--- src/rtl/tm_tape_cache_pkg.sv ---
// Shared types and constants for the Turing machine tape cache.
// FSM encodings and direction values match the legacy tm_defs.vh include.
package tm_tape_cache_pkg;

    localparam int unsigned TM_SYM_BITS  = 2;
    localparam int unsigned TM_ADDR_BITS = 8;

    localparam logic TM_DIR_R = 1'b1;
    localparam logic TM_DIR_L = 1'b0;

    typedef enum logic [1:0] {
        ST_IDLE      = 2'd0,
        ST_WB        = 2'd1,
        ST_FETCH_CUR = 2'd2,
        ST_FETCH_PF  = 2'd3
    } state_e;

endpackage

--- src/rtl/tm_tape_cache.sv ---
// Head-side tape cache: head cell, one predicted neighbour and a single
// writeback buffer in front of the external tape memory port.
module tm_tape_cache
    import tm_tape_cache_pkg::*;
#(
    parameter int unsigned ADDR_BITS = TM_ADDR_BITS,
    parameter int unsigned SYM_BITS  = TM_SYM_BITS
) (
    input  logic                 clk,
    input  logic                 rst,
    input  logic                 move_i,
    input  logic                 dir_i,
    input  logic                 wr_en_i,
    input  logic [SYM_BITS-1:0]  wr_sym_i,
    input  logic                 pred_r_i,
    input  logic                 pred_l_i,
    output logic                 ready_o,
    output logic [SYM_BITS-1:0]  sym_o,
    output logic [ADDR_BITS-1:0] pos_o,
    output logic                 mem_req_o,
    output logic                 mem_we_o,
    output logic [ADDR_BITS-1:0] mem_addr_o,
    output logic [SYM_BITS-1:0]  mem_wdata_o,
    input  logic [SYM_BITS-1:0]  mem_rdata_i,
    input  logic                 mem_ack_i
);

    state_e state_q, state_d;

    logic [ADDR_BITS-1:0] pos_q, pos_d;
    logic                 cur_valid_q, cur_valid_d;
    logic [SYM_BITS-1:0]  cur_sym_q, cur_sym_d;
    logic                 cur_dirty_q, cur_dirty_d;
    logic                 pf_valid_q, pf_valid_d;
    logic                 pf_dir_q, pf_dir_d;
    logic [SYM_BITS-1:0]  pf_sym_q, pf_sym_d;
    logic                 wb_valid_q, wb_valid_d;
    logic [ADDR_BITS-1:0] wb_addr_q, wb_addr_d;
    logic [SYM_BITS-1:0]  wb_sym_q, wb_sym_d;
    logic                 stale_q, stale_d;
    logic                 promote_q, promote_d;
    logic                 req_q, req_d;
    logic                 we_q, we_d;
    logic [ADDR_BITS-1:0] addr_q, addr_d;
    logic [SYM_BITS-1:0]  wdata_q, wdata_d;

    logic                 ready;
    logic                 move_acc;
    logic                 wr_acc;
    logic                 pf_issue;
    logic [ADDR_BITS-1:0] pos_next;
    logic [ADDR_BITS-1:0] pf_addr;

    assign ready    = cur_valid_q & ~wb_valid_q;
    assign move_acc = move_i & ready;
    assign wr_acc   = wr_en_i & ready;
    assign pos_next = (dir_i == TM_DIR_R) ? pos_q + 1'b1 : pos_q - 1'b1;
    assign pf_addr  = pred_r_i ? pos_q + 1'b1 : pos_q - 1'b1;
    // No prefetch is launched in a move cycle: the target would be relative to the old head.
    assign pf_issue = (pred_r_i | pred_l_i) & ~pf_valid_q & ~move_acc;

    always_ff @(posedge clk or posedge rst) begin
        if (rst) begin
            state_q <= ST_IDLE;
        end else begin
            state_q <= state_d;
        end
    end

    always_comb begin
        state_d = state_q;
        case (state_q)
            ST_IDLE: begin
                if (wb_valid_q)       state_d = ST_WB;
                else if (!cur_valid_q) state_d = ST_FETCH_CUR;
                else if (pf_issue)    state_d = ST_FETCH_PF;
            end
            default: begin
                if (mem_ack_i) state_d = ST_IDLE;
            end
        endcase
    end

    always_comb begin
        req_d   = req_q;
        we_d    = we_q;
        addr_d  = addr_q;
        wdata_d = wdata_q;
        if (state_q == ST_IDLE) begin
            case (state_d)
                ST_WB: begin
                    req_d   = 1'b1;
                    we_d    = 1'b1;
                    addr_d  = wb_addr_q;
                    wdata_d = wb_sym_q;
                end
                ST_FETCH_CUR: begin
                    req_d  = 1'b1;
                    we_d   = 1'b0;
                    addr_d = pos_q;
                end
                ST_FETCH_PF: begin
                    req_d  = 1'b1;
                    we_d   = 1'b0;
                    addr_d = pf_addr;
                end
                default: ;
            endcase
        end else if (mem_ack_i) begin
            req_d = 1'b0;
        end
    end

    always_comb begin
        pos_d       = pos_q;
        cur_valid_d = cur_valid_q;
        cur_sym_d   = cur_sym_q;
        cur_dirty_d = cur_dirty_q;
        pf_valid_d  = pf_valid_q;
        pf_dir_d    = pf_dir_q;
        pf_sym_d    = pf_sym_q;
        wb_valid_d  = wb_valid_q;
        wb_addr_d   = wb_addr_q;
        wb_sym_d    = wb_sym_q;
        stale_d     = stale_q;
        promote_d   = promote_q;

        if (wr_acc) begin
            cur_sym_d   = wr_sym_i;
            cur_dirty_d = 1'b1;
        end

        if (move_acc) begin
            pos_d      = pos_next;
            pf_valid_d = 1'b0;
            if (cur_dirty_q | wr_acc) begin
                wb_valid_d = 1'b1;
                wb_addr_d  = pos_q;
                wb_sym_d   = wr_acc ? wr_sym_i : cur_sym_q;
            end
            if (pf_valid_q && (pf_dir_q == dir_i)) begin
                cur_sym_d   = pf_sym_q;
                cur_dirty_d = 1'b0;
            end else begin
                cur_valid_d = 1'b0;
                cur_dirty_d = 1'b0;
            end
            // A prefetch still in flight either becomes the head fetch or is poisoned.
            if (state_q == ST_FETCH_PF && !mem_ack_i) begin
                if (dir_i == pf_dir_q) promote_d = 1'b1;
                else                   stale_d   = 1'b1;
            end
        end

        if (state_q == ST_IDLE && state_d == ST_FETCH_PF) begin
            pf_dir_d = pred_r_i ? TM_DIR_R : TM_DIR_L;
        end

        if (state_q == ST_WB && mem_ack_i) begin
            wb_valid_d = 1'b0;
        end

        if (state_q == ST_FETCH_CUR && mem_ack_i) begin
            cur_valid_d = 1'b1;
            cur_sym_d   = mem_rdata_i;
            cur_dirty_d = 1'b0;
        end

        if (state_q == ST_FETCH_PF && mem_ack_i) begin
            stale_d   = 1'b0;
            promote_d = 1'b0;
            if (promote_q || (move_acc && dir_i == pf_dir_q)) begin
                cur_valid_d = 1'b1;
                cur_sym_d   = mem_rdata_i;
                cur_dirty_d = 1'b0;
            end else if (!stale_q && !move_acc) begin
                pf_valid_d = 1'b1;
                pf_sym_d   = mem_rdata_i;
            end
        end
    end

    always_ff @(posedge clk or posedge rst) begin
        if (rst) begin
            pos_q       <= '0;
            cur_valid_q <= 1'b0;
            cur_sym_q   <= '0;
            cur_dirty_q <= 1'b0;
            pf_valid_q  <= 1'b0;
            pf_dir_q    <= 1'b0;
            pf_sym_q    <= '0;
            wb_valid_q  <= 1'b0;
            wb_addr_q   <= '0;
            wb_sym_q    <= '0;
            stale_q     <= 1'b0;
            promote_q   <= 1'b0;
            req_q       <= 1'b0;
            we_q        <= 1'b0;
            addr_q      <= '0;
            wdata_q     <= '0;
        end else begin
            pos_q       <= pos_d;
            cur_valid_q <= cur_valid_d;
            cur_sym_q   <= cur_sym_d;
            cur_dirty_q <= cur_dirty_d;
            pf_valid_q  <= pf_valid_d;
            pf_dir_q    <= pf_dir_d;
            pf_sym_q    <= pf_sym_d;
            wb_valid_q  <= wb_valid_d;
            wb_addr_q   <= wb_addr_d;
            wb_sym_q    <= wb_sym_d;
            stale_q     <= stale_d;
            promote_q   <= promote_d;
            req_q       <= req_d;
            we_q        <= we_d;
            addr_q      <= addr_d;
            wdata_q     <= wdata_d;
        end
    end

    assign ready_o     = ready;
    assign sym_o       = cur_sym_q;
    assign pos_o       = pos_q;
    assign mem_req_o   = req_q;
    assign mem_we_o    = we_q;
    assign mem_addr_o  = addr_q;
    assign mem_wdata_o = wdata_q;

endmodule

--- config.mk ---
export PLATFORM = ihp-sg13g2
export DESIGN_NAME = tm_tape_cache
export DESIGN_NICKNAME = d
export VERILOG_FILES = /design/src/rtl/tm_tape_cache_pkg.sv /design/src/rtl/tm_tape_cache.sv
export SDC_FILE = /design/constraint.sdc
export NUM_CORES = 1
export LEC_CHECK = 0
export BUFFER_PORTS_ARGS = -buffer_cell sg13g2_buf_2
export CORE_UTILIZATION = 60
export CTS_BUF_LIST = sg13g2_buf_8 sg13g2_buf_16
export CTS_CLUSTER_DIAMETER = 200
export DETAILED_ROUTE_END_ITERATION = 6
export PLACE_DENSITY = 0.9
export SYNTH_ARGS = -nofsm -noshare
export SYNTH_HDL_FRONTEND = slang
export SYNTH_SLANG_ARGS = --single-unit
--- constraint.sdc ---
create_clock -name clk -period 3.1 [get_ports clk]
set_input_delay 0.62 -clock clk [delete_from_list [all_inputs] [get_ports clk]]
set_output_delay 0.62 -clock clk [all_outputs]
set_load 0.03 [all_outputs]
# Yosys cells after proc, flatten, opt, wreduce, memory -nomap -nowiden
# Index checks and enable logic that the tools add are counted.
[op_classes]
add_sub_neg = 2
multipliers = 0
n_div = 0
magnitude_cmp = 0
n_eq_ne = 10
shift = 0
n_mux = 44
bitwise = 11
n_reduce_logical = 32
[ops]
columns = ["op", "n"]
rows = [
  ["$mux W1", 29],
  ["$pmux W8 S3", 1],
  ["$mux W2", 11],
  ["$mux W8", 2],
  ["$reduce_bool A2 Y1", 7],
  ["$reduce_and A2 Y1", 6],
  ["$reduce_and A3 Y1", 3],
  ["$add A8 B1 Y8 const B", 1],
  ["$eq A2 B2 Y1 const B", 4],
  ["$logic_and A1 B1 Y1", 8],
  ["$sub A8 B1 Y8 const B", 1],
  ["$and A1 B1 Y1", 5],
  ["$eq A2 B1 Y1 const B", 2],
  ["$not A1 Y1", 4],
  ["$logic_not A1 Y1", 3],
  ["$reduce_bool A3 Y1", 1],
  ["$reduce_or A3 Y1", 1],
  ["$eq A1 B1 Y1", 2],
  ["$logic_not A2 Y1", 1],
  ["$ne A2 B1 Y1 const B", 1],
  ["$ne A2 B2 Y1 const B", 1],
  ["$or A1 B1 Y1", 2],
  ["$pmux W1 S2", 1],
  ["$reduce_or A2 Y1", 1],
  ["$logic_or A1 B1 Y1", 1],
]
[word_totals]
reg_bits = 43
latchBits = 0
mem_bits_rw = 0
rom_bits = 0
input_bits = 12
word_cells = 116
n_memories = 0

# Depth between registers and ports, before layout
# Gate-level depths: netlist (run 1).
[depth]
depth_word = 13
ltp_mapped = 8
mapped_depth_nobuf = 6

# Worst setup path after synthesis (run 1)
# No wires, ideal clock.
[synth_path]
kind = "input-to-reg"
startpoint = "input port move_i"
endpoint = "register cur_sym_q[0], in the netlist sym_o[0]"
setup_ps = 122
arrival_time_ps = 1282
required_time_ps = 2978
setup_slack_ps = 1696
path_stages = 6
path_buffers = 1
cell_sequence = "nand3b_1 -> buf_1 -> nor2b_2 -> and2_1 -> mux2_1 -> mux2_1"
[synth_via]
elab_chain_len = 5
[synth_lines]
columns = ["element", "line", "text"]
rows = [
  ["from (decl)", "tm_tape_cache.sv:11", "input logic move_i,"],
  ["$and A1 B1 Y1 *", "tm_tape_cache.sv:55", "assign move_acc = move_i & ready;"],
  ["$mux W2 / $logic_and A1 B1 Y1 (equally long branches)", "tm_tape_cache.sv:133, tm_tape_cache.sv:172", ""],
  ["$mux W2 / $logic_or A1 B1 Y1 (equally long branches)", "tm_tape_cache.sv:163, tm_tape_cache.sv:172", ""],
  ["$mux W2", "tm_tape_cache.sv:172", "if (promote_q || (move_acc && dir_i == pf_dir_q)) begin"],
  ["$mux W2 *", "tm_tape_cache.sv:169", "if (state_q == ST_FETCH_PF && mem_ack_i) begin"],
  ["net cur_sym_d[0]", "tm_tape_cache.sv:32", "logic [SYM_BITS-1:0] cur_sym_q, cur_sym_d;"],
  ["to (signal assigned)", "tm_tape_cache.sv:204", "cur_sym_q <= cur_sym_d;"],
  ["to (decl)", "tm_tape_cache.sv:32", ""],
]
# Mark *: on every way through the listed nets, which the timed path passes. The rest lies on a longest branch.
# A chain may end at the register's enable or synchronous reset.

# Worst setup path after layout (run 1)
[layout_path]
startpoint = "input port move_i"
endpoint = "register addr_q[7], in the netlist mem_addr_o[7]"
[layout_via]
elab_chain_len = 10
[layout_lines]
columns = ["element", "line", "text"]
rows = [
  ["$and A1 B1 Y1 *", "tm_tape_cache.sv:55", ""],
  ["$not A1 Y1 *", "tm_tape_cache.sv:60", "assign pf_issue = (pred_r_i | pred_l_i) & ~pf_valid_q & ~move_acc;"],
  ["$and A1 B1 Y1 *", "tm_tape_cache.sv:60", ""],
  ["$mux W2 *", "tm_tape_cache.sv:76", "else if (pf_issue) state_d = ST_FETCH_PF;"],
  ["$mux W2 *", "tm_tape_cache.sv:75", "else if (!cur_valid_q) state_d = ST_FETCH_CUR;"],
  ["$mux W2 *", "tm_tape_cache.sv:74", "if (wb_valid_q) state_d = ST_WB;"],
  ["$mux W2 *", "tm_tape_cache.sv:72", "case (state_q)"],
  ["$eq A2 B2 Y1 / $eq A2 B1 Y1 (equally long branches)", "tm_tape_cache.sv:90", "case (state_d)"],
  ["$reduce_bool A3 Y1 (no line)", "--", ""],
  ["$reduce_and A2 Y1 (no line)", "--", ""],
  ["to (signal assigned)", "tm_tape_cache.sv:216", "addr_q <= addr_d;"],
  ["to (decl)", "tm_tape_cache.sv:44", "logic [ADDR_BITS-1:0] addr_q, addr_d;"],
]
# Mark *: on every way between the ends. The rest lies on a longest branch, timed or not.

==> summary.md, run 1 <==
| Metric | Value |
|---|---|
| Status | complete, no violations |
| Detailed Place HPWL | 5300 um |
| Setup_tns | 0 ns |
| Max-fanout violation count | 0 |
| CTS tree | done |
| Max-cap violations | 0 |
| DR WL/cell | 25.6 um |
| WP data required | 3.12 ns |
| Clock share of power | 14.6% |
| Max Slew Vio Count | 0 |
| Period minus WS final | 1.66 ns |
| Post-synthesis cell area | 4180 um^2 |
| Worst hold endpoint | mem_req_o |
| Final Hold Vio Count | 0 |
| Post-CTS setup buffers | 0 |
| Synth warn | 1 |
| Sw Share | 31.0% |
| Crit end category | register |
| Final setup violation count | 0 |
| GRT Residual Overflow | 0 |
| Gr usage total | 7.29% |
| RD Place Congestion | 0.464 |
| DRT iter0 DRCs | 113 |
| Pre-Repair DR Iteration Count | 4 |
| Primary FF master, synth | dfrbpq_1 |
| Cell taking the most area after synthesis | dfrbpq_1 |
| Setup ws final | 1.44 ns |
| Worst reg2reg path depth | 6 |
| Tapcell count | 0 |
| IO Count | 35 |
| Reg-to-reg endpoint | mem_addr_o[6] |
| CTS max path bufs | 2 |
| Most common cell after layout, fill and taps aside | dfrbpq_1 |
| Slowest stage delay, CP | 0.29 ns |
| Register area share after synthesis | 50.4% |
| Register bit total from synthesis | 43 |
| Peak VDD IR | 5130 uV |
| Die width | 118 um |
| Power per cell area | 530 nW/um^2 |
| Least-Margin Pin Slew | 0.276 ns |
| IO Port Bufs | 34 |
| Max Clk Rate | 602 MHz |
| First-pass GRT wire length | 11,200 um |
| Slowest stage cell, crit path | nand4_1 |
| Leak Pwr | 153 nW |
| Area of the die | 14,000 um^2 |
| Dpl ws | 1.36 ns |
| Avg Vias per Cell | 6.45 |
| Hold Path Class | reg -> reg |
| Clk slew on worst S/H paths | 0.03 ns |
| Crit start category | primary input |
| Initial antenna violation count | 0 |
| Max-Slew Margin vs Limit | 89.0% |
| Chip height | 118 um |
| Area share of and/or/nand/nor cells after synthesis | 16.8% |
| H-tree levels | 3 |
| Reg power frac | 50.6% |
| Post-Route WL | 7090 um |
| Int Pwr | 1.71 mW |
| Share of cells above drive strength 1 | 20.2% |
| Root Driver | buf_8 |
| R2r setup slk | 1.68 ns |
| Min-delay src | mem_req_o |
| Clock Latency Late Sink | 0.17 ns |
| Final period util | 53.6% |
| Critical path class | in -> reg |
| Commonest cells after routing, fill and taps aside | dfrbpq_1 (43), buf_2 (35), mux2_1 (21) |
| Arrival time of the worst setup path | 1.68 ns |
| Crit-path max FO | 6 |
| # resized after CTS | 0 |
| XOR/XNOR share of the synthesized area | 6.25% |
| CP top delay family | simple AND/OR/NAND/NOR gates |
| Routed Antenna Nets | 0 |
| Top cells by area, synth | dfrbpq_1 (50%), mux2_1 (9.1%), xnor2_1 (3.5%) |
| Min-Delay Path Depth | 2 |
| Avg Cell Area, Syn | 18.7 um^2 |
| Initial Util | 63.4% |
| Clock sinks | 43 |
| Cells after Synth | 224 |
| Core area | 6590 um^2 |
| Num CTS Buffers | 9 |
| DR vias | 1,788 |
| NetSw | 0.766 mW |
| Mapped Nets | 236 |
| WHS | 0.284 ns |
| Post-synthesis compound-gate area fraction | 10.2% |
| Diodes inserted | 0 |
| Placed insts | 263 |
| Fill cells | 288 |
| Largest net degree at the start of global routing | 9 |
| Syn-to-layout area delta | 11.5% |
| # DRC | 0 |
| Synth top area share | 50.4% |
| CP cell instances | buf_2 > nor2_1 > nand4_1 > buf_1 > a21oi_1 > xnor2_1 > a221oi_1 |
| Power, Total | 2.47 mW |
| Clock Skew | 0.00309 ns |
| Vias in the first global route | 1,832 |
| Post-layout net count | 286 |
| Row cnt | 21 |
| Hold-fix buffer count after cts | 0 |
| Main combinational cell family by area after synthesis | simple AND/OR/NAND/NOR gates |
| WP depth | 7 |
| Mux contribution to synthesized area | 9.59% |
| Reg2reg start | pos_o[0] |
| Unrepaired setup endpoints after global routing | no |
| Worst Path Buf+Inv | 2 |
| Logic gate share of total power | 34.8% |
| Non-Filler Instances | 277 |
| Yosys cell types | 39 |
## metal layers
metal,wire [um],share of wire [%],global-route usage (%),vias up
Metal1,-,-,-,920
Metal2,3740,53,19.1,808
Metal3,3010,43,11.1,58
Metal4,288,4.1,0,2
Metal5,44,0.62,0,-
## worst max path at each step
stage                         end      from  slack [ns]
floorplan             cur_dirty_q       rst        1.52
global placement    mem_addr_o[6]  pred_r_i        1.40
detailed placement  mem_addr_o[7]  pred_r_i        1.36
CTS                 mem_addr_o[5]    move_i        1.46
global route        mem_addr_o[7]    move_i        1.38
finish              mem_addr_o[7]    move_i        1.44
## flip-flops by register name, indices dropped and copies added (netlist names), 2 cells and up
| signal | flops |
|---|---|
| mem_addr_o | 8 |
| pos_o | 8 |
| wb_addr_q | 8 |
| mem_wdata_o | 2 |
| pf_sym_q | 2 |
| state_q | 2 |
| sym_o | 2 |
| wb_sym_q | 2 |
## logic make-up (layout without fill, tap and decap cells)
logic type             count (synthesis)  in the layout
multiplexers                          22             22
XOR/XNOR                              18             18
AO/OA/AOI/OAI                         41             41
flip-flops                            43             43
AND/OR/NAND/NOR                       73             73
buffers and inverters                 27             80
## power by group through the flow
stage               Clock (mW)  Combinational, mW  Sequential [mW]
detailed placement           0              0.853             1.26
global placement             0              0.835             1.25
global route             0.388              0.941             1.28
finish                   0.360              0.861             1.25
floorplan                    0              0.576             1.34
CTS                      0.366              0.867             1.25
## worst register-to-register path, stage by stage, from the launching register on
cell and delay, ns:
dfrbpq_1 0.26, buf_1 0.22, and4_2 0.27, nand4_1 0.17, a22oi_1 0.13, xnor2_1 0.08, a221oi_1 0.14
## stage by stage
stage / util (%) / cell area, um^2
2_1_floorplan: - / 4180
3_3_place_gp: 67.1 / 4420
3_5_place_dp: 67.1 / 4420
4_1_cts: 70.7 / 4660
5_1_grt: 70.7 / 4660
6_report: 70.7 / 4660
## synthesized netlist by cell type, types with 6 or more instances
master / n
and2_1: 6
dfrbpq_1: 43
inv_1: 11
nor2_1: 17
xor2_1: 8
xnor2_1: 10
a21oi_1: 15
o21ai_1: 8
nand2_1: 11
nand3_1: 8
mux2_1: 21
a22oi_1: 11
nand3b_1: 6
## area by class of cell
cell class,instances,area (um^2),area share (%)
clock buffers,9,212,4.55
clock inverters,5,27.2,0.584
inverters,13,74.4,1.60
multi-input cells,154,1790,38.5
flip-flops and latches,43,2110,45.2
repair buffers,53,448,9.61
(Power assumes the default switching activity.)
==> run 2: changes to the inputs <==
--- a/config.mk
+++ b/config.mk
@@ -6,11 +6,11 @@
 export NUM_CORES = 1
 export LEC_CHECK = 0
 export BUFFER_PORTS_ARGS = -buffer_cell sg13g2_buf_2
-export CORE_UTILIZATION = 60
+export CORE_UTILIZATION = 57
 export CTS_BUF_LIST = sg13g2_buf_8 sg13g2_buf_16
 export CTS_CLUSTER_DIAMETER = 200
 export DETAILED_ROUTE_END_ITERATION = 6
-export PLACE_DENSITY = 0.9
+export PLACE_DENSITY = 0.86
 export SYNTH_ARGS = -nofsm -noshare
 export SYNTH_HDL_FRONTEND = slang
 export SYNTH_SLANG_ARGS = --single-unit
==> constraint.sdc (replaced) <==
create_clock -name clk -period 1.65 [get_ports clk]
set_input_delay 0.33 -clock clk [delete_from_list [all_inputs] [get_ports clk]]
set_output_delay 0.33 -clock clk [all_outputs]
set_load 0.03 [all_outputs]
==> summary.md, run 2 (synthesis results as in run 1) <==
| Metric | Value |
|---|---|
| Max Slew Vio Count | 0 |
| Crit end category | register |
| Leak Pwr | 178 nW |
| GRT Residual Overflow | 0 |
| Arrival time of the worst setup path | 1.31 ns |
| NetSw | 1.42 mW |
| Status | complete, no violations |
| IO Port Bufs | 34 |
| Crit-path max FO | 7 |
| Placed insts | 268 |
| Period minus WS final | 1.26 ns |
| Unrepaired setup endpoints after global routing | no |
| Logic gate share of total power | 34.7% |
| Tapcell count | 0 |
| CTS tree | done |
| Final period util | 76.4% |
| Clock Latency Late Sink | 0.17 ns |
| Non-Filler Instances | 282 |
| DR WL/cell | 23.9 um |
| Avg Vias per Cell | 6.30 |
| Share of cells above drive strength 1 | 20.6% |
| Most common cell after layout, fill and taps aside | dfrbpq_1 |
| Clk slew on worst S/H paths | 0.03 ns |
| WP data required | 1.70 ns |
| Max-cap violations | 0 |
| Vias in the first global route | 1,803 |
| IO Count | 35 |
| Initial antenna violation count | 0 |
| Least-Margin Pin Slew | 0.251 ns |
| Core area | 7070 um^2 |
| Hold Path Class | reg -> reg |
| Gr usage total | 6.74% |
| Dpl ws | 0.316 ns |
| Top sig layer | Metal4 |
| Max Clk Rate | 793 MHz |
| First-pass GRT wire length | 10,800 um |
| Die width | 121 um |
| Final Util | 66.5% |
| Largest net degree at the start of global routing | 9 |
| Routed Metal2 length | 3740 um |
| Clock sinks | 43 |
| Finished Cell Area | 4700 um^2 |
| Root Driver | buf_8 |
| Pre-Repair DR Iteration Count | 4 |
| Crit start category | register |
| Peak VDD IR | 6010 uV |
| Post-Route WL | 6740 um |
| WHS | 0.281 ns |
| Dpl cell area | 4460 um^2 |
| Post-layout net count | 291 |
| Reg power frac | 50.8% |
| Syn-to-layout area delta | 12.4% |
| DRT iter0 DRCs | 100 |
| Metal4 Wirelength | 226 um |
| Sw Share | 30.6% |
| Final Hold Vio Count | 0 |
| Post-CTS setup buffers | 0 |
| Int Pwr | 3.21 mW |
| Row cnt | 22 |
| Num CTS Buffers | 9 |
| # resized after CTS | 0 |
| Hold-fix buffer count after cts | 0 |
| CTS max path bufs | 2 |
| Routed Antenna Nets | 0 |
| Max-fanout violation count | 0 |
| Chip height | 121 um |
| Power, Total | 4.63 mW |
| Routed wl Metal3 | 2780 um |
| Initial Util | 59.2% |
| Clock share of power | 14.5% |
| Max-Slew Margin vs Limit | 90.0% |
| DR vias | 1,777 |
| Final setup violation count | 0 |
| Area of the die | 14,600 um^2 |
| Clock Skew | 0.00215 ns |
| H-tree levels | 3 |
| Critical path class | reg -> reg |
| Setup ws final | 0.390 ns |
| Commonest cells after routing, fill and taps aside | dfrbpq_1 (43), buf_2 (37), mux2_1 (21), buf_1 (21), nor2_1 (17) |
| RD Place Congestion | 0.489 |
| Diodes inserted | 0 |
| # DRC | 0 |
| Setup_tns | 0 ns |
| Power per cell area | 985 nW/um^2 |
| Detailed Place HPWL | 5260 um |
==> run 2: cell count changes in the layout (fill, tap and decap cells not counted) <==
cell   before  now
buf_1      18   21
buf_2      35   37
==> run 2: power by group through the flow <==
stage	sequential, mW	combinational [mW]	clock, mW
after floorplan	2.52	1.08	0
after global routing	2.40	1.75	0.725
after detailed placement	2.37	1.61	0
after global placement	2.35	1.56	0
after CTS	2.36	1.61	0.685
final	2.35	1.61	0.670
==> run 2: area by class of cell <==
| type | instances | area, um^2 |
|---|---|---|
| Clock buffer | 9 | 212 |
| Clock inverter | 5 | 27.2 |
| Fill cell | 332 | 2360 |
| Inverter | 13 | 74.4 |
| Multi-Input combinational cell | 154 | 1790 |
| Sequential cell | 43 | 2110 |
| Timing Repair Buffer | 58 | 488 |
==> run 2: critical path, cell delays in order, from the launching register on <==
cell	delay (ns)
dfrbpq_1	0.27
buf_1	0.19
nand4_1	0.20
nor2_1	0.12
nand4_1	0.16
a21oi_2	0.10
xor2_1	0.10
==> run 2: layer usage <==
metal,GRT usage [%],vias up
Metal1,-,927
Metal3,9.57,52
Metal5,0,-
Metal4,0,0
Metal2,18.5,798
==> run 2: worst paths after layout <==
check / from / endpoint / depth (start not counted) / slack, ns
max: pos_o[1] / pos_o[7] / 6 / 0.39
min: stale_q / stale_q / 2 / 0.28
max reg2reg: pos_o[1] / pos_o[7] / 6 / 0.39
min reg2reg: stale_q / stale_q / 2 / 0.28
max in group asynchronous: rst / mem_addr_o[4] / 4 / 0.77
min in group asynchronous: rst / wb_valid_q / 2 / 0.47
==> run 3: changes to the inputs <==
--- a/config.mk
+++ b/config.mk
@@ -6,11 +6,11 @@
 export NUM_CORES = 1
 export LEC_CHECK = 0
 export BUFFER_PORTS_ARGS = -buffer_cell sg13g2_buf_2
-export CORE_UTILIZATION = 57
+export CORE_UTILIZATION = 52
 export CTS_BUF_LIST = sg13g2_buf_8 sg13g2_buf_16
 export CTS_CLUSTER_DIAMETER = 200
 export DETAILED_ROUTE_END_ITERATION = 6
-export PLACE_DENSITY = 0.86
+export PLACE_DENSITY = 0.83
 export SYNTH_ARGS = -nofsm -noshare
 export SYNTH_HDL_FRONTEND = slang
 export SYNTH_SLANG_ARGS = --single-unit
==> constraint.sdc (replaced) <==
create_clock -name clk -period 1.06 [get_ports clk]
set_input_delay 0.212 -clock clk [delete_from_list [all_inputs] [get_ports clk]]
set_output_delay 0.212 -clock clk [all_outputs]
set_load 0.03 [all_outputs]
==> summary.md, run 3 (synthesis results as in run 1) <==
| Metric | Value |
|---|---|
| Largest net degree at the start of global routing | 9 |
| Core area | 7760 um^2 |
| Die width | 125 um |
| Critical path class | reg -> reg |
| Worst Path Buf+Inv | 0 |
| Max-Slew Margin vs Limit | 90.7% |
| DRT iter0 DRCs | 101 |
| Final setup violation count | 0 |
| Diodes inserted | 0 |
| IO Count | 35 |
| Tapcell count | 0 |
| Finished Cell Area | 5040 um^2 |
| Clock Skew | 0.00287 ns |
| Fill cells | 368 |
| Vias in the first global route | 1,934 |
| GRT Residual Overflow | 0 |
| Max-fanout violation count | 0 |
| Avg Vias per Cell | 5.96 |
| First-pass GRT wire length | 11,600 um |
| Status | complete, no violations |
| DR vias | 1,876 |
| Final Util | 65.0% |
| Pre-Repair DR Iteration Count | 4 |
| RD Place Congestion | 0.483 |
| Power per cell area | 1500 nW/um^2 |
| Routed Antenna Nets | 0 |
| Initial Util | 53.9% |
| Detailed Place HPWL | 5450 um |
| WP data required | 1.09 ns |
| Clock Latency Late Sink | 0.17 ns |
| Initial antenna violation count | 0 |
| Unrepaired setup endpoints after global routing | yes |
| Gr usage total | 6.54% |
| Root Driver | buf_8 |
| Row cnt | 23 |
| Crit end category | register |
| Post-Route WL | 7190 um |
| Area of the die | 15,500 um^2 |
| Crit start category | register |
| Slowest stage delay, CP | 0.23 ns |
| Max Slew Vio Count | 0 |
| Least-Margin Pin Slew | 0.233 ns |
| Setup_tns | 0 ns |
| Period minus WS final | 1.06 ns |
| Post-layout net count | 322 |
| Final period util | 99.6% |
| Chip height | 125 um |
| DR WL/cell | 22.8 um |
| Clk slew on worst S/H paths | 0.03 ns |
| Peak VDD IR | 17,200 uV |
| Hold Path Class | in -> reg |
| Dpl cell area | 4680 um^2 |
| Syn-to-layout area delta | 20.6% |
| Crit-path max FO | 5 |
| Most common cell after layout, fill and taps aside | buf_1 |
| # DRC | 0 |
| Num CTS Buffers | 9 |
| Final Hold Vio Count | 0 |
| CTS max path bufs | 2 |
| Slowest stage cell, crit path | nor4_2 |
| Max Clk Rate | 947 MHz |
| WHS | 0.212 ns |
| Power, Total | 7.58 mW |
| CP top delay family | simple AND/OR/NAND/NOR gates |
| Commonest cells after routing, fill and taps aside | buf_1 (45), buf_2 (40), dfrbpq_1 (35) |
| Max-cap violations | 0 |
| Clock sinks | 43 |
| CTS tree | done |
| H-tree levels | 3 |
| Share of cells above drive strength 1 | 26.0% |
| CP cell instances | nor4_2 > nand3b_1 > a22oi_1 > xnor2_1 > a221oi_1 |
| R2r setup slk | 0.004 ns |
| Arrival time of the worst setup path | 1.08 ns |
| IO Port Bufs | 34 |
| Leak Pwr | 205 nW |
[run 3: changes by cell type in the layout (fill, tap and decap cells not counted), sizes merged]
cell / change
buf: +31
inv: +2
[run 3: cell type report]
class                   instances  area (um^2)  area share, %
clock buffers                   9          212           4.21
repair buffers                 89          766           15.2
multi-input cells             154         1830           36.3
flip-flops and latches         43         2120           42.1
inverters                      13         76.2           1.51
clock inverters                 7         38.1          0.755
[run 3: path summary, 6_finish.rpt]
| check | startpoint | endpoint | depth (start not counted) |
|---|---|---|---|
| setup / recovery | pos_o[2] | mem_addr_o[6] | 5 |
| hold / removal | move_i | cur_dirty_q | 2 |
| setup reg to reg | pos_o[2] | mem_addr_o[6] | 5 |
| hold reg to reg | mem_req_o | mem_req_o | 2 |
| max in group asynchronous | rst | state_q[1] | 3 |
| min in group asynchronous | rst | pos_o[0] | 2 |
[run 3: what timing repair did]
item,CTS,global route
setup buffers,1,7
resized for setup,0,15
hold endpoints to repair,0,0
endpoints found under the setup margin,2,26
hold buffers,0,0
pin swaps,3,8
[run 3: where the power goes]
group	switching, mW	internal (mW)	total (mW)
registers	0.353	3.31	3.66
logic	1.57	1.29	2.85
clock network	0.421	0.643	1.06
total	2.34	5.24	7.58
[run 3: metrics by stage]
stage / setup slack [ns] / std cells
after floorplan: 0.00564 / 224
after global placement: -0.0483 / 291
after detailed placement: -0.0776 / 291
after CTS: 0.00164 / 308
after global routing: -0.0816 / 315
final: 0.00418 / 315
[run 3: metal layers]
| metal | up-vias | track usage (%) | routed length (um) |
|---|---|---|---|
| Metal5 | - | 0 | 0 |
| Metal4 | 0 | 0 | 130 |
| Metal3 | 32 | 9.89 | 2990 |
| Metal2 | 851 | 17.2 | 4070 |
| Metal1 | 993 | - | - |
